This run uses the IHP SG13G2 PDK with a modified .lib file. The gates' delay, capacitance and power values were changed, so the results differ from those of the original IHP SG13G2. The other PDK files (.lef, .gds, wire RC) are unchanged.

## src/rtl/router_pkg.sv

```systemverilog
// Router-wide default dimensions and index types shared by the allocator and its users.
package router_pkg;
  localparam int NUM_PORTS_DEF    = 4;
  localparam int NUM_VC_DEF       = 4;
  localparam int CREDIT_DEPTH_DEF = 4;

  typedef logic [$clog2(NUM_PORTS_DEF)-1:0] port_idx_t;
  typedef logic [$clog2(NUM_VC_DEF)-1:0]    vc_idx_t;
endpackage

```

## src/rtl/switch_allocator_if.sv

```systemverilog
// Request/credit inputs and crossbar-select outputs of the switch allocator.
interface switch_allocator_if
  import router_pkg::*;
#(
  parameter int NUM_PORTS = NUM_PORTS_DEF,
  parameter int NUM_VC    = NUM_VC_DEF
) ();
  logic [NUM_PORTS-1:0][NUM_VC-1:0]                 req_valid;
  logic [NUM_PORTS-1:0][NUM_VC-1:0][NUM_PORTS-1:0]  req_outport;
  logic [NUM_PORTS-1:0]                             credit_return;
  logic [NUM_PORTS-1:0][NUM_VC-1:0][NUM_PORTS-1:0]  vc_mapping;
  logic [NUM_PORTS-1:0][NUM_VC-1:0]                 grant;

  modport master (
    output req_valid, req_outport, credit_return,
    input  vc_mapping, grant
  );

  modport slave (
    input  req_valid, req_outport, credit_return,
    output vc_mapping, grant
  );
endinterface

```

## src/rtl/rr_arbiter.sv

```systemverilog
// Combinational round-robin picker: first set request at or after ptr_i (wrapping), one-hot out.
module rr_arbiter #(
  parameter  int WIDTH = 4,
  localparam int PW    = (WIDTH > 1) ? $clog2(WIDTH) : 1
) (
  input  logic [WIDTH-1:0] req_i,
  input  logic [PW-1:0]    ptr_i,
  output logic [WIDTH-1:0] gnt_o
);
  localparam logic [PW:0] WIDTH_L = (PW+1)'(WIDTH);

  logic [PW:0] idx_sum;
  logic        found;

  always_comb begin
    gnt_o   = '0;
    found   = 1'b0;
    idx_sum = '0;
    for (int i = 0; i < WIDTH; i++) begin
      idx_sum = {1'b0, ptr_i} + (PW+1)'(i);
      if (idx_sum >= WIDTH_L) idx_sum = idx_sum - WIDTH_L;
      if (!found && req_i[idx_sum[PW-1:0]]) begin
        gnt_o[idx_sum[PW-1:0]] = 1'b1;
        found                  = 1'b1;
      end
    end
  end
endmodule

```

## src/rtl/switch_allocator.sv

```systemverilog
// Separable input-first switch allocator (VC round-robin per input, then input round-robin per output); registered, 1-cycle latency.
// Backpressure only through per-output downstream credits when SA_CREDIT_CHECK_EN is defined; otherwise every output is always available.
module switch_allocator
  import router_pkg::*;
#(
  parameter int NUM_PORTS    = NUM_PORTS_DEF,
  parameter int NUM_VC       = NUM_VC_DEF,
  parameter int CREDIT_DEPTH = CREDIT_DEPTH_DEF
) (
  input  logic             clk,
  input  logic             rst_n,
  switch_allocator_if.slave bus
);
  localparam int PPW = (NUM_PORTS > 1) ? $clog2(NUM_PORTS) : 1;
  localparam int VPW = (NUM_VC > 1) ? $clog2(NUM_VC) : 1;

  typedef logic [NUM_PORTS-1:0] pmask_t;

  pmask_t [NUM_PORTS-1:0][NUM_VC-1:0] tgt, map_d, map_q;
  logic   [NUM_PORTS-1:0][NUM_VC-1:0] elig, s1_gnt, grant_d, grant_q;
  pmask_t [NUM_PORTS-1:0]             s1_tgt, s2_req, s2_gnt;
  pmask_t                             cred_ok;
  logic   [NUM_PORTS-1:0][VPW-1:0]    in_ptr_d, in_ptr_q;
  logic   [NUM_PORTS-1:0][PPW-1:0]    out_ptr_d, out_ptr_q;

  // Multi-hot targets collapse to their lowest set bit; all-zero targets never qualify.
  always_comb begin
    tgt  = '0;
    elig = '0;
    for (int j = 0; j < NUM_PORTS; j++) begin
      for (int k = 0; k < NUM_VC; k++) begin
        tgt[j][k]  = bus.req_outport[j][k] & (~bus.req_outport[j][k] + pmask_t'(1));
        elig[j][k] = bus.req_valid[j][k] & (|(tgt[j][k] & cred_ok));
      end
    end
  end

  for (genvar j = 0; j < NUM_PORTS; j++) begin : g_in_arb
    rr_arbiter #(.WIDTH(NUM_VC)) u_in_arb (
      .req_i (elig[j]),
      .ptr_i (in_ptr_q[j]),
      .gnt_o (s1_gnt[j])
    );
  end

  always_comb begin
    s1_tgt = '0;
    s2_req = '0;
    for (int j = 0; j < NUM_PORTS; j++)
      for (int k = 0; k < NUM_VC; k++)
        if (s1_gnt[j][k]) s1_tgt[j] = tgt[j][k];
    for (int i = 0; i < NUM_PORTS; i++)
      for (int j = 0; j < NUM_PORTS; j++)
        s2_req[i][j] = s1_tgt[j][i];
  end

  for (genvar i = 0; i < NUM_PORTS; i++) begin : g_out_arb
    rr_arbiter #(.WIDTH(NUM_PORTS)) u_out_arb (
      .req_i (s2_req[i]),
      .ptr_i (out_ptr_q[i]),
      .gnt_o (s2_gnt[i])
    );
  end

  // Pointers move only on a final grant, so a stage-1 winner that loses stage 2 retries first next cycle.
  always_comb begin
    map_d     = '0;
    grant_d   = '0;
    in_ptr_d  = in_ptr_q;
    out_ptr_d = out_ptr_q;
    for (int j = 0; j < NUM_PORTS; j++)
      for (int k = 0; k < NUM_VC; k++)
        for (int i = 0; i < NUM_PORTS; i++)
          map_d[j][k][i] = s1_gnt[j][k] & s2_gnt[i][j];
    for (int j = 0; j < NUM_PORTS; j++)
      for (int k = 0; k < NUM_VC; k++) begin
        grant_d[j][k] = |map_d[j][k];
        if (grant_d[j][k]) in_ptr_d[j] = VPW'((k + 1) % NUM_VC);
      end
    for (int i = 0; i < NUM_PORTS; i++)
      for (int j = 0; j < NUM_PORTS; j++)
        if (s2_gnt[i][j]) out_ptr_d[i] = PPW'((j + 1) % NUM_PORTS);
  end

  always_ff @(posedge clk or negedge rst_n) begin
    if (!rst_n) begin
      map_q     <= '0;
      grant_q   <= '0;
      in_ptr_q  <= '0;
      out_ptr_q <= '0;
    end else begin
      map_q     <= map_d;
      grant_q   <= grant_d;
      in_ptr_q  <= in_ptr_d;
      out_ptr_q <= out_ptr_d;
    end
  end

`ifdef SA_CREDIT_CHECK_EN
  localparam int            CW        = $clog2(CREDIT_DEPTH + 1);
  localparam logic [CW-1:0] CRED_FULL = CW'(CREDIT_DEPTH);

  logic [NUM_PORTS-1:0][CW-1:0] cred_d, cred_q;

  always_comb begin
    cred_ok = '0;
    for (int i = 0; i < NUM_PORTS; i++) cred_ok[i] = (cred_q[i] != '0);
  end

  // A grant and a return in the same cycle cancel; returns beyond full are dropped.
  always_comb begin
    cred_d = cred_q;
    for (int i = 0; i < NUM_PORTS; i++) begin
      if ((|s2_gnt[i]) && !bus.credit_return[i])
        cred_d[i] = cred_q[i] - CW'(1);
      else if (!(|s2_gnt[i]) && bus.credit_return[i] && (cred_q[i] != CRED_FULL))
        cred_d[i] = cred_q[i] + CW'(1);
    end
  end

  always_ff @(posedge clk or negedge rst_n) begin
    if (!rst_n) cred_q <= {NUM_PORTS{CRED_FULL}};
    else        cred_q <= cred_d;
  end
`else
  localparam int unused_credit_depth = CREDIT_DEPTH;
  logic          unused_credit_return;

  assign cred_ok              = '1;
  assign unused_credit_return = ^bus.credit_return;
`endif

  assign bus.vc_mapping = map_q;
  assign bus.grant      = grant_q;
endmodule

```

## src/flat_wrapper.sv

```systemverilog
// flat-port wrapper written by rule: the top's interface ports become plain ports
module switch_allocator_flat import router_pkg::*;
#(
  parameter int NUM_PORTS    = NUM_PORTS_DEF,
  parameter int NUM_VC       = NUM_VC_DEF,
  parameter int CREDIT_DEPTH = CREDIT_DEPTH_DEF
)
  (clk, rst_n, bus_req_valid, bus_req_outport, bus_credit_return, bus_vc_mapping, bus_grant);
  switch_allocator_if #(.NUM_PORTS(NUM_PORTS), .NUM_VC(NUM_VC)) bus_i ();
  input  logic clk;
  input  logic rst_n;
  input wire logic [$bits(bus_i.req_valid)-1:0] bus_req_valid;
  input wire logic [$bits(bus_i.req_outport)-1:0] bus_req_outport;
  input wire logic [$bits(bus_i.credit_return)-1:0] bus_credit_return;
  output wire logic [$bits(bus_i.vc_mapping)-1:0] bus_vc_mapping;
  output wire logic [$bits(bus_i.grant)-1:0] bus_grant;
  assign bus_i.req_valid = bus_req_valid;
  assign bus_i.req_outport = bus_req_outport;
  assign bus_i.credit_return = bus_credit_return;
  assign bus_vc_mapping = bus_i.vc_mapping;
  assign bus_grant = bus_i.grant;
  switch_allocator #(.NUM_PORTS(NUM_PORTS), .NUM_VC(NUM_VC), .CREDIT_DEPTH(CREDIT_DEPTH)) u_core (.clk(clk), .rst_n(rst_n), .bus(bus_i));
endmodule
```

## config.mk

```make
export PLATFORM = ihp-sg13g2
export DESIGN_NAME = switch_allocator_flat
export DESIGN_NICKNAME = d
export VERILOG_FILES = /design/src/rtl/router_pkg.sv /design/src/rtl/switch_allocator_if.sv /design/src/rtl/rr_arbiter.sv /design/src/rtl/switch_allocator.sv /design/src/flat_wrapper.sv
export SDC_FILE = /design/constraint.sdc
export NUM_CORES = 1
export LEC_CHECK = 0
export ABC_AREA = 1
export BUFFER_PORTS_ARGS = -buffer_cell sg13g2_buf_2
export CORE_ASPECT_RATIO = 0.6
export CORE_MARGIN = 20
export CORE_UTILIZATION = 31
export DETAILED_ROUTE_END_ITERATION = 8
export LIB_FILES = /design/modified/sg13g2_stdcell_typ_1p20V_25C.lib
export SETUP_SLACK_MARGIN = 0.02
export SLEW_MARGIN = 20
export SYNTH_ARGS = -nofsm -noshare
export SYNTH_HDL_FRONTEND = slang
export SYNTH_HIERARCHICAL = 1
export SYNTH_SLANG_ARGS = --single-unit
```

## constraint.sdc

```tcl
create_clock -name clk -period 4.1 [get_ports clk]
set_clock_uncertainty 0.15 [all_clocks]
set_input_delay 0.41 -clock clk [delete_from_list [all_inputs] [get_ports clk]]
set_output_delay 0.41 -clock clk [all_outputs]
set_load 0.005 [all_outputs]
```

## ihp-sg13g2_excerpts/config.mk

```make
# Excerpt of ihp-sg13g2/config.mk
# The design's config.mk overrides what is set with ?=.
export DONT_USE_CELLS += \
sg13g2_lgcp_1 \
sg13g2_sighold \
sg13g2_slgcp_1 \
sg13g2_dfrbp_2
export IO_PLACER_V ?= Metal2
export IO_PLACER_H ?= Metal3
export CORE_MARGIN ?= 17.5
export PLACE_DENSITY ?= 0.65
export MIN_ROUTING_LAYER    ?= Metal2
export MAX_ROUTING_LAYER    ?= Metal5
```

## ihp-sg13g2_excerpts/tech.lef

```lef
# Excerpt of ihp-sg13g2/lef/sg13g2_tech.lef
LAYER Metal1
  TYPE ROUTING ;
  DIRECTION HORIZONTAL ;
  PITCH 0.42 ;
  WIDTH 0.16 ;
END Metal1
LAYER Metal2
  TYPE ROUTING ;
  DIRECTION VERTICAL ;
  PITCH 0.48 ;
  WIDTH 0.20 ;
END Metal2
LAYER Metal3
  TYPE ROUTING ;
  DIRECTION HORIZONTAL ;
  PITCH 0.42 ;
  WIDTH 0.20 ;
END Metal3
LAYER Metal4
  TYPE ROUTING ;
  DIRECTION VERTICAL ;
  PITCH 0.48 ;
  WIDTH 0.20 ;
END Metal4
LAYER Metal5
  TYPE ROUTING ;
  DIRECTION HORIZONTAL ;
  PITCH 0.42 ;
  WIDTH 0.20 ;
END Metal5
# Excerpt of ihp-sg13g2/lef/sg13g2_stdcell.lef
SITE CoreSite
  CLASS CORE ;
  SIZE 0.48 BY 3.78 ;
END CoreSite
```

## ihp-sg13g2_excerpts/setRC.tcl

```tcl
# Excerpt of ihp-sg13g2/setRC.tcl
# kohm/um and pF/um, for estimates until the routed wires are extracted.
set_layer_rc -layer Metal2 -resistance 2.53519E-03 -capacitance 1.69121E-04
set_layer_rc -layer Metal3 -resistance 1.54329E-03 -capacitance 1.82832E-04
set_layer_rc -layer Metal4 -resistance 6.31424E-04 -capacitance 1.66454E-04
set_layer_rc -layer Metal5 -resistance 6.84051E-04 -capacitance 8.57431E-05
set_wire_rc -signal -resistance 2.07259E-03 -capacitance 1.73072E-04
set_wire_rc -clock -resistance 2.48603E-03 -capacitance 1.44812E-04
```

## ihp-sg13g2_excerpts/modified/cells.lib

```liberty
/* modified .lib (not the original values) */
/* An excerpt, not the whole library; the values are the modified ones that the flow read. It holds,
   for a selection of cell families, the type with the most instances after synthesis of run 1. It
   also covers part of the worst setup path after synthesis of run 1. Some of that path's arcs have
   their delay table, with only the index points near the path's slews and loads. Further tables are
   examples, with their first few index points only. Other cells, attributes and tables are omitted.
   */
/* /design/modified/sg13g2_stdcell_typ_1p20V_25C.lib (modified) */
library (sg13g2_stdcell_typ_1p20V_25C) {
  delay_model : table_lookup;
  capacitive_load_unit (1,pf);
  leakage_power_unit : "1pW";
  time_unit : "1ns";
  voltage_unit : "1V";
  input_threshold_pct_fall : 50;
  input_threshold_pct_rise : 50;
  nom_voltage : 1.2;
  output_threshold_pct_fall : 50;
  output_threshold_pct_rise : 50;
  slew_lower_threshold_pct_fall : 20;
  slew_lower_threshold_pct_rise : 20;
  slew_upper_threshold_pct_fall : 80;
  slew_upper_threshold_pct_rise : 80;
  power_lut_template (POWER_7x7ds1) {
    variable_1 : input_transition_time;
    variable_2 : total_output_net_capacitance;
  }
  lu_table_template (TIMING_DELAY_7x7ds1) {
    variable_1 : input_net_transition;
    variable_2 : total_output_net_capacitance;
  }
  power_lut_template (passive_POWER_7x1ds1) {
    variable_1 : input_transition_time;
  }
  cell (sg13g2_a21oi_1) {
    area : 9.072;
    cell_leakage_power : 97.3055;
    pin (Y) {
      direction : "output";
      function : "!((A1*A2)+B1)";
      timing () {
        related_pin : "A1";
        timing_sense : negative_unate;
        timing_type : combinational;
        cell_rise (TIMING_DELAY_7x7ds1) {
          index_1 ("0.0186, 0.0966, 0.174");
          index_2 ("0.001, 0.0234");
          values ( \
            "0.0469102, 0.178703", \
            "0.0726478, 0.211162", \
            "0.0867366, 0.238452" \
          );
        }
      }
    }
    pin (A1) {
      direction : "input";
      capacitance : 0.00346601;
    }
    pin (A2) {
      direction : "input";
      capacitance : 0.00350691;
    }
    pin (B1) {
      direction : "input";
      capacitance : 0.00331003;
    }
  }
  cell (sg13g2_buf_16) {
    area : 45.36;
    pin (X) {
      direction : "output";
      function : "A";
      timing () {
        related_pin : "A";
        timing_sense : positive_unate;
        timing_type : combinational;
        cell_fall (TIMING_DELAY_7x7ds1) {
          index_1 ("0.0186, 0.0966, 0.174");
          index_2 ("0.001, 0.3744");
          values ( \
            "0.0694352, 0.142516", \
            "0.110173, 0.184677", \
            "0.137221, 0.213971" \
          );
        }
      }
    }
    pin (A) {
      direction : "input";
      capacitance : 0.0194369;
    }
  }
  cell (sg13g2_buf_8) {
    area : 23.5872;
    cell_leakage_power : 651.129;
    pin (X) {
      direction : "output";
      function : "A";
    }
    pin (A) {
      direction : "input";
      capacitance : 0.00976499;
    }
  }
  cell (sg13g2_dfrbpq_1) {
    area : 48.9888;
    cell_leakage_power : 597.304;
    pin (Q) {
      direction : "output";
      function : "IQ";
      timing () {
        related_pin : "CLK";
        timing_sense : non_unate;
        timing_type : rising_edge;
        cell_rise (TIMING_DELAY_7x7ds1) {
          index_1 ("0.0186, 0.0966");
          index_2 ("0.001, 0.0234");
          values ( \
            "0.179759, 0.254789", \
            "0.222965, 0.298657" \
          );
        }
      }
    }
    pin (CLK) {
      direction : "input";
      capacitance : 0.0026035;
      internal_power () {
        rise_power (passive_POWER_7x1ds1) {
          index_1 ("0.0186, 0.0966, 0.174");
          values ( \
            "0.0170121, 0.0164172, 0.0164578" \
          );
        }
      }
    }
    pin (D) {
      direction : "input";
      capacitance : 0.00133444;
    }
    pin (RESET_B) {
      direction : "input";
      capacitance : 0.00478146;
    }
    ff (IQ,IQN) {
      clear : "RESET_B'";
      clocked_on : "CLK";
      next_state : "D";
    }
  }
  cell (sg13g2_inv_1) {
    area : 5.4432;
    cell_leakage_power : 90.0946;
    pin (Y) {
      direction : "output";
      function : "!(A)";
      internal_power () {
        related_pin : "A";
        rise_power (POWER_7x7ds1) {
          index_1 ("0.0186, 0.0966");
          index_2 ("0.001, 0.0234, 0.039");
          values ( \
            "0.00162466, 0.00208921, 0.00208282", \
            "0.00162417, 0.00183061, 0.00191264" \
          );
        }
      }
    }
    pin (A) {
      direction : "input";
      capacitance : 0.0025807;
    }
  }
  cell (sg13g2_inv_4) {
    area : 10.8864;
    pin (Y) {
      direction : "output";
      function : "!(A)";
      timing () {
        related_pin : "A";
        timing_sense : negative_unate;
        timing_type : combinational;
        cell_rise (TIMING_DELAY_7x7ds1) {
          index_1 ("0.0186, 0.0966");
          index_2 ("0.001, 0.0936");
          values ( \
            "0.0106944, 0.0540221", \
            "0.0198822, 0.0811674" \
          );
        }
      }
    }
    pin (A) {
      direction : "input";
      capacitance : 0.010099;
    }
  }
  cell (sg13g2_nand2_1) {
    area : 7.2576;
    cell_leakage_power : 108.057;
    pin (Y) {
      direction : "output";
      function : "!(A*B)";
      timing () {
        related_pin : "A";
        timing_sense : negative_unate;
        timing_type : combinational;
        cell_fall (TIMING_DELAY_7x7ds1) {
          index_1 ("0.0186, 0.0966");
          index_2 ("0.001, 0.0234, 0.039");
          values ( \
            "0.0244209, 0.100555, 0.152185", \
            "0.0428743, 0.134135, 0.186443" \
          );
        }
      }
      internal_power () {
        related_pin : "B";
        rise_power (POWER_7x7ds1) {
          index_1 ("0.0186, 0.0966, 0.174");
          index_2 ("0.001, 0.0234, 0.039");
          values ( \
            "0.0020716, 0.00222829, 0.00220208", \
            "0.00190959, 0.00208372, 0.00208924", \
            "0.00203314, 0.00201823, 0.00205764" \
          );
        }
      }
    }
    pin (A) {
      direction : "input";
      capacitance : 0.00236646;
    }
    pin (B) {
      direction : "input";
      capacitance : 0.00244206;
    }
  }
  cell (sg13g2_nand2_2) {
    area : 10.8864;
    pin (Y) {
      direction : "output";
      function : "!(A*B)";
      timing () {
        related_pin : "A";
        timing_sense : negative_unate;
        timing_type : combinational;
        cell_rise (TIMING_DELAY_7x7ds1) {
          index_1 ("0.0186, 0.0966");
          index_2 ("0.001, 0.0468");
          values ( \
            "0.0165603, 0.0702214", \
            "0.0315672, 0.104775" \
          );
        }
      }
    }
    pin (A) {
      direction : "input";
      capacitance : 0.00458513;
    }
    pin (B) {
      direction : "input";
      capacitance : 0.00468477;
    }
  }
  cell (sg13g2_nand3_1) {
    area : 9.072;
    pin (Y) {
      direction : "output";
      function : "!(A*B*C)";
      timing () {
        related_pin : "C";
        timing_sense : negative_unate;
        timing_type : combinational;
        cell_fall (TIMING_DELAY_7x7ds1) {
          index_1 ("0.0186, 0.0966");
          index_2 ("0.001, 0.0234, 0.039");
          values ( \
            "0.0462924, 0.155936, 0.231209", \
            "0.0671432, 0.181248, 0.256925" \
          );
        }
      }
    }
    pin (A) {
      direction : "input";
      capacitance : 0.00236141;
    }
    pin (B) {
      direction : "input";
      capacitance : 0.00246778;
    }
    pin (C) {
      direction : "input";
      capacitance : 0.00244292;
    }
  }
  cell (sg13g2_o21ai_1) {
    area : 9.072;
    cell_leakage_power : 115.242;
    pin (Y) {
      direction : "output";
      function : "!((A1+A2)*B1)";
      timing () {
        related_pin : "A2";
        timing_sense : negative_unate;
        timing_type : combinational;
        cell_rise (TIMING_DELAY_7x7ds1) {
          index_1 ("0.0186, 0.0966, 0.174");
          index_2 ("0.001, 0.0234");
          values ( \
            "0.0602383, 0.222855", \
            "0.0905343, 0.259552", \
            "0.111798, 0.295399" \
          );
        }
      }
    }
    pin (A1) {
      direction : "input";
      capacitance : 0.00310183;
    }
    pin (A2) {
      direction : "input";
      capacitance : 0.00307335;
    }
    pin (B1) {
      direction : "input";
      capacitance : 0.00295286;
    }
  }
  cell (sg13g2_xor2_1) {
    area : 14.5152;
    cell_leakage_power : 286.466;
    pin (X) {
      direction : "output";
      function : "(A^B)";
      timing () {
        related_pin : "A";
        timing_sense : non_unate;
        timing_type : combinational;
        cell_rise (TIMING_DELAY_7x7ds1) {
          index_1 ("0.0186, 0.0966, 0.174");
          index_2 ("0.001, 0.0234, 0.039");
          values ( \
            "0.04933, 0.16016, 0.236068", \
            "0.0733653, 0.187964, 0.264119", \
            "0.088074, 0.211369, 0.288161" \
          );
        }
      }
    }
    pin (A) {
      direction : "input";
      capacitance : 0.00557291;
    }
    pin (B) {
      direction : "input";
      capacitance : 0.00498154;
    }
  }
}
```

Results with the modified .lib:
### Cells and area after synthesis of run 1, for the excerpt's cell types

Cells by type
* nand2_1: number 451, area of all instances 3273.2 sq um
* inv_1: number 319, area of all instances 1736.4 sq um
* nand3_1: number 164, area of all instances 1487.8 sq um
* nand2_2: number 113, area of all instances 1230.2 sq um
* dfrbpq_1: number 96, area of all instances 4702.9 sq um
* o21ai_1: number 20, area of all instances 181.4 sq um
* inv_4: number 18, area of all instances 196.0 sq um
* buf_8: number 8, area of all instances 188.7 sq um
* xor2_1: number 8, area of all instances 116.1 sq um
* a21oi_1: number 5, area of all instances 45.4 sq um
* buf_16: number 2, area of all instances 90.7 sq um
* other types (4): number 94, area of all instances 938.0 sq um
* total: number 1298, area of all instances 14186.8 sq um

### Cell delays on the worst setup path before layout of run 1

Ideal clock, no wire load.

* path kind: input port to flip-flop
* arrival at the input port: 0.4100 ns

Arc by arc
* inv_1: timing arc A -> Y, edge in and out fall -> rise, input slew 0.0000 ns, load 0.0105 pF, cell delay 0.0262 ns, output arrival 0.4362 ns
* nand3b_1: timing arc B -> Y, edge in and out rise -> fall, input slew 0.0301 ns, load 0.0047 pF, cell delay 0.0669 ns, output arrival 0.5031 ns
* o21ai_1: timing arc A2 -> Y, edge in and out fall -> rise, input slew 0.0544 ns, load 0.0026 pF, cell delay 0.0862 ns, output arrival 0.5893 ns
* inv_1: timing arc A -> Y, edge in and out rise -> fall, input slew 0.0701 ns, load 0.0096 pF, cell delay 0.0381 ns, output arrival 0.6274 ns
* nand2_1: timing arc B -> Y, edge in and out fall -> rise, input slew 0.0286 ns, load 0.0025 pF, cell delay 0.0278 ns, output arrival 0.6552 ns
* nand2_1: timing arc B -> Y, edge in and out rise -> fall, input slew 0.0353 ns, load 0.0047 pF, cell delay 0.0454 ns, output arrival 0.7005 ns
* nand2_1: timing arc A -> Y, edge in and out fall -> rise, input slew 0.0325 ns, load 0.0050 pF, cell delay 0.0312 ns, output arrival 0.7317 ns
* nand2_1: timing arc A -> Y, edge in and out rise -> fall, input slew 0.0292 ns, load 0.0094 pF, cell delay 0.0564 ns, output arrival 0.7880 ns
* nand4_1: timing arc D -> Y, edge in and out fall -> rise, input slew 0.0536 ns, load 0.0025 pF, cell delay 0.0438 ns, output arrival 0.8318 ns
* nand3_1: timing arc C -> Y, edge in and out rise -> fall, input slew 0.0336 ns, load 0.0191 pF, cell delay 0.1396 ns, output arrival 0.9714 ns
* buf_16: timing arc A -> X, edge in and out fall -> fall, input slew 0.1437 ns, load 0.0374 pF, cell delay 0.1340 ns, output arrival 1.1054 ns
* inv_4: timing arc A -> Y, edge in and out fall -> rise, input slew 0.0305 ns, load 0.0047 pF, cell delay 0.0139 ns, output arrival 1.1194 ns
* (+13 left out)
* nand2_2: timing arc B -> Y, edge in and out fall -> rise, input slew 0.0445 ns, load 0.0052 pF, cell delay 0.0318 ns, output arrival 1.5547 ns
* inv_2: timing arc A -> Y, edge in and out rise -> fall, input slew 0.0234 ns, load 0.0093 pF, cell delay 0.0183 ns, output arrival 1.5729 ns
* nand3_1: timing arc A -> Y, edge in and out fall -> rise, input slew 0.0136 ns, load 0.0026 pF, cell delay 0.0230 ns, output arrival 1.5960 ns
* nand3_1: timing arc B -> Y, edge in and out rise -> fall, input slew 0.0251 ns, load 0.0187 pF, cell delay 0.1321 ns, output arrival 1.7280 ns
* nand2_1: timing arc B -> Y, edge in and out fall -> rise, input slew 0.1411 ns, load 0.0052 pF, cell delay 0.0627 ns, output arrival 1.7908 ns
* nand2_1: timing arc B -> Y, edge in and out rise -> fall, input slew 0.0464 ns, load 0.0025 pF, cell delay 0.0409 ns, output arrival 1.8317 ns
* inv_1: timing arc A -> Y, edge in and out fall -> rise, input slew 0.0263 ns, load 0.0072 pF, cell delay 0.0261 ns, output arrival 1.8578 ns
* nand4_1: timing arc A -> Y, edge in and out rise -> fall, input slew 0.0245 ns, load 0.0045 pF, cell delay 0.0707 ns, output arrival 1.9285 ns
* nand2_2: timing arc A -> Y, edge in and out fall -> rise, input slew 0.0729 ns, load 0.0024 pF, cell delay 0.0291 ns, output arrival 1.9575 ns
* nand2_1: timing arc A -> Y, edge in and out rise -> fall, input slew 0.0214 ns, load 0.0023 pF, cell delay 0.0296 ns, output arrival 1.9872 ns
* nand2_1: timing arc A -> Y, edge in and out fall -> rise, input slew 0.0216 ns, load 0.0026 pF, cell delay 0.0229 ns, output arrival 2.0101 ns
* inv_1: timing arc A -> Y, edge in and out rise -> fall, input slew 0.0187 ns, load 0.0013 pF, cell delay 0.0133 ns, output arrival 2.0233 ns

* arrival time: 2.0233 ns
* required time: 3.8199 ns
* slack: 1.7966 ns

Results with the modified .lib:
==> flow_summary.toml, run 1 <==
[status]
status = "finished, violations left"
violations = "max-fanout violations"

[synthesis]
synth.ff_latch_count = 96
synth_xor_area_share_pct = 0.819
synth.avg_cell_area_um2 = 10.9
synth_compound_area_share_pct = 1.60
synth_comb_area_leader = "simple AND/OR/NAND/NOR gates"
syn-num-nets = 1384
yosysSeqAreaShare_pct = 33.2
yosys-mux-area-fraction_pct = 0
yosys.area_share.simple_pct = 47.8
synth_cells = 1298
syn_area_um2 = 14200
synth_warnings = 12
synth_cell_types = 15

[sta]
relSlewSlack_pct = 82.4
fmax_mhz = 330
rsz0062_at_grt = "false"
final_max_slew_viol_count = 0
setup_violations = 0
hold_viol_final = 0
timing.setup.tns_ns = 0
worst_slew_pin_slew_ns = 0.441
period_minus_slack_ns = 3.03
fin_crit_sh_pct = 73.8
fanout_violations = 1

[worst_hold_path]
hold_path_class = "in2async"

[cts]
cts_buffers = 17
path_clk_slew_ns = 0.03
postCtsHoldBufs = 0
clock_latency_ns = 0.37
clkSinkCount = 96
cts_root_buffer = "buf_8"
htreeDepth = 4
cts_setup_buffers = 0
clockBufferDepth = 2
tritoncts = "built"
cts_resized = 0

[placed_design]
dp.cells = 1487
portBuffers = 161
dp_hpwl_mm = 27.7
gp_congestion = 0.545

[floorplanning]
core_area_um2 = 44900
io_pins = 166
dieWidth_um = 316
die_height_um = 206
start_util_pct = 31.6
tap-cell-count = 0
design.die.area_um2 = 65000
rows = 43

[layout]
antennaDiodeCount = 0
mostFrequentLayoutCells = "451 x nand2_1, 319 x inv_1, 164 x nand3_1"
fin_cells = 1504
final_common_cell = "nand2_1"
nNetsFinal = 1592
synthToLayoutAreaGrowth_pct = 15.6
fillers = 3082
drive_gt1_share_pct = 21.9

[detailed_routing]
routedWlPerCell_um = 22.3
metal2_length_mm = 15.7
dr_wl_metal3_mm = 17.0
drc = 0
drtIter0Drc = 358
finalWirelength_mm = 33.5
route.metal4.wl_um = 773
ant_nets = 0
firstDrtPassIters = 4
vias = 7955
viasPerCell = 5.29

[critical_path]
path_buf_inv = 13
reg2reg_slack_ns = 1.07
slowest_stage = "dfrbpq_1"
start_kind = "flop"
cp-end-kind = "flop"
r2r_start = "u_core/in_ptr_q[2]"
critPathTopFamily = "simple AND/OR/NAND/NOR gates"
r2r-end = "u_core/in_ptr_q[0]"
critPathArrivalTime_ns = 3.10
crit_fanout = 8
cpPeakStageDelay_ns = 0.25
cp.required_ns = 4.18
worst-r2r-cell-count = 38
cpMostUsedCell = "nand2_1"
crit_type = "reg2reg"

[global_routing]
overflow = 0
grt_pass1_wl_mm = 51.3
grt_pass1_vias = 8113
antenna_found_initial = 0
grt.total_usage_pct = 6.77
grt_max_degree = 17

[flow_run]
cap_violations = 0
[worst reg2reg max path, delay by kind of cell, from the launching register on]
kind,cells,stage delay (ns)
DFF,1,0.25
and+or+nand+nor,24,1.40
AOI/OAI and AO/OA,1,0.19
buffers and inverters,13,0.89
[metal layers]
metal / up-vias / global-route usage, % / part of all wire [%]
Metal4: 3 / 0.0923 / 2.3
Metal3: 128 / 13.0 / 51
Metal5: - / 0 / 0.075
Metal1: 4367 / - / -
Metal2: 3457 / 14.0 / 47
[worst max path at each step]
stage                                    end  slack (ns)                start  cells past startpoint
after floorplan           u_core/in_ptr_q[6]        1.80  bus_req_outport[44]                     37
after global placement    u_core/in_ptr_q[2]        0.88  bus_req_outport[53]                     36
after detailed placement  u_core/in_ptr_q[2]        0.83  bus_req_outport[53]                     38
after CTS                 u_core/in_ptr_q[2]        1.05   u_core/in_ptr_q[0]                     36
after global routing      u_core/in_ptr_q[6]        0.68   u_core/in_ptr_q[2]                     37
final                     u_core/in_ptr_q[0]        1.07   u_core/in_ptr_q[2]                     38
[flip-flops by register name (all words and copies together), names as in the netlist]
signal	count
u_core/in_ptr_q	8
u_core/bus.grant	16
u_core/out_ptr_q	8
u_core/bus.vc_mapping	64
[cells in the mapped netlist, drive strengths merged]
| cell type | count | area [µm²] |
|---|---|---|
| buf | 10 | 279 |
| xor2 | 8 | 116 |
| nand2 | 564 | 4500 |
| nand2b | 12 | 109 |
| nand3b | 5 | 63.5 |
| o21ai | 20 | 181 |
| inv | 357 | 2080 |
| nand3 | 164 | 1490 |
| nand4 | 57 | 621 |
| dfrbpq | 96 | 4700 |
| a21oi | 5 | 45.4 |
[kinds of logic after synthesis]
| logic type | Yosys count |
|---|---|
| buf+inv | 367 |
| flops | 96 |
| simple gates | 802 |
| compound gates | 25 |
| xor+xnor | 8 |
[metrics by stage]
stage / util [%] / setup WS [ns] / cell area [µm²] / hold slack (ns)
after floorplan: - / 1.80 / 14200 / 0.229
after global placement: 34.9 / 0.883 / 15600 / 0.248
after detailed placement: 34.9 / 0.833 / 15600 / 0.270
after CTS: 36.5 / 1.05 / 16400 / 0.0654
after global routing: 36.5 / 0.677 / 16400 / 0.0483
final: 36.5 / 1.07 / 16400 / 0.110
[final cells by class]
cell class / count / area [µm²] / area share [%]
Clock buffer: 17 / 749 / 4.57
Sequential cell: 96 / 4700 / 28.7
Inverter: 357 / 2080 / 12.7
Multi-Input combinational cell: 835 / 7130 / 43.5
Timing Repair Buffer: 199 / 1740 / 10.6
Power of run 1 is left out: the tool's default activity adds up to more than one toggle a clock period on the data nets, which glitch-free logic cannot reach.
==> run 2: changes to the inputs <==
==> constraint.sdc (replaced) <==
create_clock -name clk -period 2.91 [get_ports clk]
set_clock_uncertainty 0.15 [all_clocks]
set_input_delay 0.291 -clock clk [delete_from_list [all_inputs] [get_ports clk]]
set_output_delay 0.291 -clock clk [all_outputs]
set_load 0.005 [all_outputs]
Results with the modified .lib:
==> run 2 against run 1 <==
Net effect:
- the flow still finishes with violations (max-fanout violations)
- die area unchanged
- worst hold slack better by 0.13 ns
- via count increased by 1.3%
- flip-flop and latch count unchanged
- sequential share of layout area fell by 0.52 points
- worst setup slack got worse by 0.79 ns
- clock-buffer cell count stayed put
- non-clock buffer count rose by 29
==> flow_summary.toml, run 2 (synthesis gave the netlist of run 1 again) <==
[cts]
htreeDepth = 4
clockBufferDepth = 2
clock_latency_ns = 0.37
path_clk_slew_ns = 0.03
cts_buffers = 17
cts_root_buffer = "buf_8"
clkSinkCount = 96
tritoncts = "built"

[floorplanning]
design.die.area_um2 = 65000
dieWidth_um = 316
rows = 43
start_util_pct = 31.6
io_pins = 166
die_height_um = 206
core_area_um2 = 44900
tap-cell-count = 0

[critical_path]
crit_type = "reg2reg"
cpMostUsedCell = "nand2_1"
cp-end-kind = "flop"
worst-r2r-cell-count = 40
r2r_start = "u_core/in_ptr_q[4]"
crit_start = "u_core/in_ptr_q[4]"
slowest_stage = "dfrbpq_1"
critPathArrivalTime_ns = 2.70
cpPeakStageDelay_ns = 0.27
start_kind = "flop"
r2r-end = "u_core/in_ptr_q[0]"
crit_fanout = 8
reg2reg_slack_ns = 0.28
cp.required_ns = 2.99

[detailed_routing]
drtIter0Drc = 326
viasPerCell = 5.26
finalWirelength_mm = 33.5
firstDrtPassIters = 5
routedWlPerCell_um = 21.9
drc = 0
vias = 8057
ant_nets = 0

[sta]
hold_viol_final = 0
layout_setup_ws_ns = 0.285
final_max_slew_viol_count = 0
period_minus_slack_ns = 2.63
timing.setup.tns_ns = 0
fmax_mhz = 381
worst_slew_pin_slew_ns = 0.395
fanout_violations = 1
rsz0062_at_grt = "false"
relSlewSlack_pct = 84.3
fin_crit_sh_pct = 90.2
setup_violations = 0
hold_slack_ns = 0.240

[layout]
nNetsFinal = 1621
antennaDiodeCount = 0
multiInputGateArea_um2 = 7130
synthToLayoutAreaGrowth_pct = 17.7
mostFrequentLayoutCells = "451 x nand2_1, 319 x inv_1, 167 x buf_2"
largest_reg_flops = 64
postLayoutCellArea_um2 = 16700
final_common_cell = "nand2_1"
drive_gt1_share_pct = 22.4
fillers = 3026
register_area_um2 = 4700

[global_routing]
grt_max_degree = 17
grt_pass1_vias = 8099
antenna_found_initial = 0
overflow = 0
grt_pass1_wl_mm = 50.7
grt.total_usage_pct = 6.65

[placed_design]
dp_hpwl_mm = 27.8
portBuffers = 161
gp_congestion = 0.542
dp_worst_setup_slack_ns = 0.120
placed_area_um2 = 15800

[worst_hold_path]
whs_path_depth = 9
min_from = "bus_req_valid[3]"
hold_path_class = "in2reg"
hold_end = "u_core/bus.vc_mapping[13]"

[status]
violations = "max-fanout violations"
status = "finished, violations left"

[flow_run]
cap_violations = 0
[run 2: cell types whose count changed in the layout (fill, tap and decap cells not counted), sizes merged]
cell	previous run	this run
buf	216	244
dlygate4sd3	0	1
[run 2: layout make-up]
class | instances | share of cell area [%]
clock buffer | 17 | 4.49
inverter | 357 | 12.4
multi-input combinational | 835 | 42.7
sequential | 96 | 28.2
timing repair buffer | 228 | 12.2
[run 2: critical path, delay by kind of cell, from the launching register on]
family / cells / cell delay, ns
simple gates: 28 / 1.47
buf+inv: 12 / 0.57
flops: 1 / 0.27
[run 2: layer usage]
layer / routed length [µm] / GRT usage [%]
Metal2: 16200 / 14.1
Metal3: 16700 / 12.6
Metal4: 658 / 0
Metal5: 2 / 0
[run 2: worst max path at each step]
stage	depth (start not counted)	slack, ns	to
6_report	40	0.28	u_core/in_ptr_q[0]
5_1_grt	35	0.004	u_core/in_ptr_q[0]
4_1_cts	38	0.19	u_core/in_ptr_q[6]
3_5_place_dp	37	0.12	u_core/in_ptr_q[0]
3_3_place_gp	38	0.15	u_core/in_ptr_q[0]
2_1_floorplan	37	0.73	u_core/in_ptr_q[6]
[run 2: metrics by stage]
step                std cells  utilization [%]
floorplan                1298                -
global placement         1500             35.1
detailed placement       1500             35.1
CTS                      1517             36.8
global route             1533             37.2
finish                   1533             37.2
[run 2: repair_timing]
action | in CTS | in global routing
setup buffers | 0 | 15
resized for setup | 0 | 0
endpoints found under the setup margin | 0 | 9
hold buffers | 0 | 1
endpoints found under the hold margin | 0 | 2
Power of run 2 is left out for the same reason.
==> run 3: changes to the inputs <==
--- a/config.mk
+++ b/config.mk
@@ -6,11 +6,11 @@
 export NUM_CORES = 1
 export LEC_CHECK = 0
 export ABC_AREA = 1
-export BUFFER_PORTS_ARGS = -buffer_cell sg13g2_buf_2
 export CORE_ASPECT_RATIO = 0.6
 export CORE_MARGIN = 20
 export CORE_UTILIZATION = 31
 export DETAILED_ROUTE_END_ITERATION = 8
+export DONT_BUFFER_PORTS = 1
 export LIB_FILES = /design/modified/sg13g2_stdcell_typ_1p20V_25C.lib
 export SETUP_SLACK_MARGIN = 0.02
 export SLEW_MARGIN = 20
Results with the modified .lib:
==> run 3 against run 2 <==
Net effect:
- the flow finishes with violations (negative hold slack, max-fanout violations)
- fmax increased by 1.3%
- sequential share of layout area increased by 2.9 points
- final area decreased by 9.3%
- worst setup slack improved by 0.034 ns
- first-iteration DRC count increased by 4.9%
- worst hold slack got worse by 0.31 ns
- final cell count decreased by 12%
- routed wire length decreased by 2.0%
- critical path depth decreased by 5
- critical path type unchanged
==> flow_summary.toml, run 3 (synthesis gave the netlist of run 1 again) <==
[sta]
worst_slew_pin_slew_ns = 0.438
period_minus_slack_ns = 2.59
fin_crit_sh_pct = 89.0
fanout_violations = 2
fmax_mhz = 386
setup_violations = 0
relSlewSlack_pct = 82.5
hold_slack_ns = -0.0682
hold_viol_final = 64
timing.setup.tns_ns = 0
rsz0062_at_grt = "false"
final_max_slew_viol_count = 0

[critical_path]
cp-end-kind = "flop"
start_kind = "flop"
cpMostUsedCell = "nand2_1"
reg2reg_slack_ns = 0.32
slowest_stage = "dfrbpq_1"
cpPeakStageDelay_ns = 0.32
cp.required_ns = 2.99
crit_type = "reg2reg"
crit_fanout = 8
critPathArrivalTime_ns = 2.67

[global_routing]
grt_pass1_vias = 7516
grt_pass1_wl_mm = 49.0
overflow = 0
grt_max_degree = 79
antenna_found_initial = 0
grt.total_usage_pct = 6.54

[layout]
register_area_um2 = 4700
synthToLayoutAreaGrowth_pct = 6.70
final_common_cell = "nand2_1"
fillers = 3102
drive_gt1_share_pct = 13.2
largest_reg_flops = 64
mostFrequentLayoutCells = "451 x nand2_1, 319 x inv_1, 164 x nand3_1"
fin_cells = 1356
multiInputGateArea_um2 = 7130
nNetsFinal = 1444
antennaDiodeCount = 0

[flow_run]
cap_violations = 0

[cts]
clock_latency_ns = 0.35
path_clk_slew_ns = 0.03
cts_root_buffer = "buf_8"
cts_buffers = 17
clkSinkCount = 96
cts_resized = 0
clockBufferDepth = 2
tritoncts = "built"
htreeDepth = 4

[detailed_routing]
metal2_length_mm = 15.3
route.metal4.wl_um = 691
firstDrtPassIters = 5
vias = 7585
finalWirelength_mm = 32.9
viasPerCell = 5.59
ant_nets = 0
routedWlPerCell_um = 24.2
drc = 0
dr_wl_metal3_mm = 16.9
drtIter0Drc = 342

[placed_design]
portBuffers = 0
dp_hpwl_mm = 26.6
dp.cells = 1318
gp_congestion = 0.552

[floorplanning]
io_pins = 166
tap-cell-count = 0
start_util_pct = 31.6
core_area_um2 = 44900
dieWidth_um = 316
die_height_um = 206
design.die.area_um2 = 65000
rows = 43

[status]
status = "finished, violations left"
violations = "negative hold slack, max-fanout violations"

[worst_hold_path]
hold_path_class = "in2async"
run 3: cell types whose count changed in the layout (fill, tap and decap cells not counted):
cell | before | now
dlygate4sd3_1 | 1 | 4
buf_1 | 51 | 36
buf_4 | 8 | 10
buf_8 | 2 | 1
buf_2 | 167 | 1
run 3: layer usage:
metal	global-route usage, %	share of wire [%]	vias up
Metal5	0	0.012	-
Metal4	0	2.1	2
Metal3	12.6	51	156
Metal1	-	-	4072
Metal2	13.7	46	3355
run 3: stage by stage:
step           utilization, %  cell area, µm²  hold slack, ns  setup slack [ns]
2_1_floorplan               -           14200           0.229             0.726
3_3_place_gp             31.5           14100           0.255             0.181
3_5_place_dp             31.5           14100           0.271             0.130
4_1_cts                  33.2           14900         0.00841             0.240
5_1_grt                  33.7           15100         0.00197            0.0216
6_report                 33.7           15100         -0.0682             0.319
run 3: worst max-delay path, delay by kind of cell, from the launching register on:
kind | cells | cell delay [ns]
xor gates and xnor gates | 1 | 0.08
DFF | 1 | 0.32
and+or+nand+nor | 25 | 1.46
buffers and inverters | 9 | 0.44
run 3: repair_timing:
item | 4_1_cts | 5_1_grt
setup buffers | 0 | 15
endpoints found under the hold margin | 14 | 11
hold buffers | 2 | 2
setup endpoints to repair | 0 | 8
run 3: area by class of cell:
cell class / instances / share of cell area, %
multi-input cells: 835 / 47.1
repair buffers: 51 / 3.18
flip-flops and latches: 96 / 31.1
inverters: 357 / 13.7
clock buffers: 17 / 4.95
run 3: final timing paths:
kind / startpoint / endpoint / cells past startpoint
max: u_core/in_ptr_q[4] / u_core/in_ptr_q[6] / 35
min: rst_n / u_core/bus.vc_mapping[13] / 0
max reg2reg: u_core/in_ptr_q[4] / u_core/in_ptr_q[6] / 35
min reg2reg: u_core/out_ptr_q[0] / u_core/out_ptr_q[0] / 2
max in group asynchronous: rst_n / u_core/bus.vc_mapping[45] / 3
min in group clk: bus_req_valid[3] / u_core/bus.vc_mapping[13] / 8
Power of run 3 is left out for the same reason.
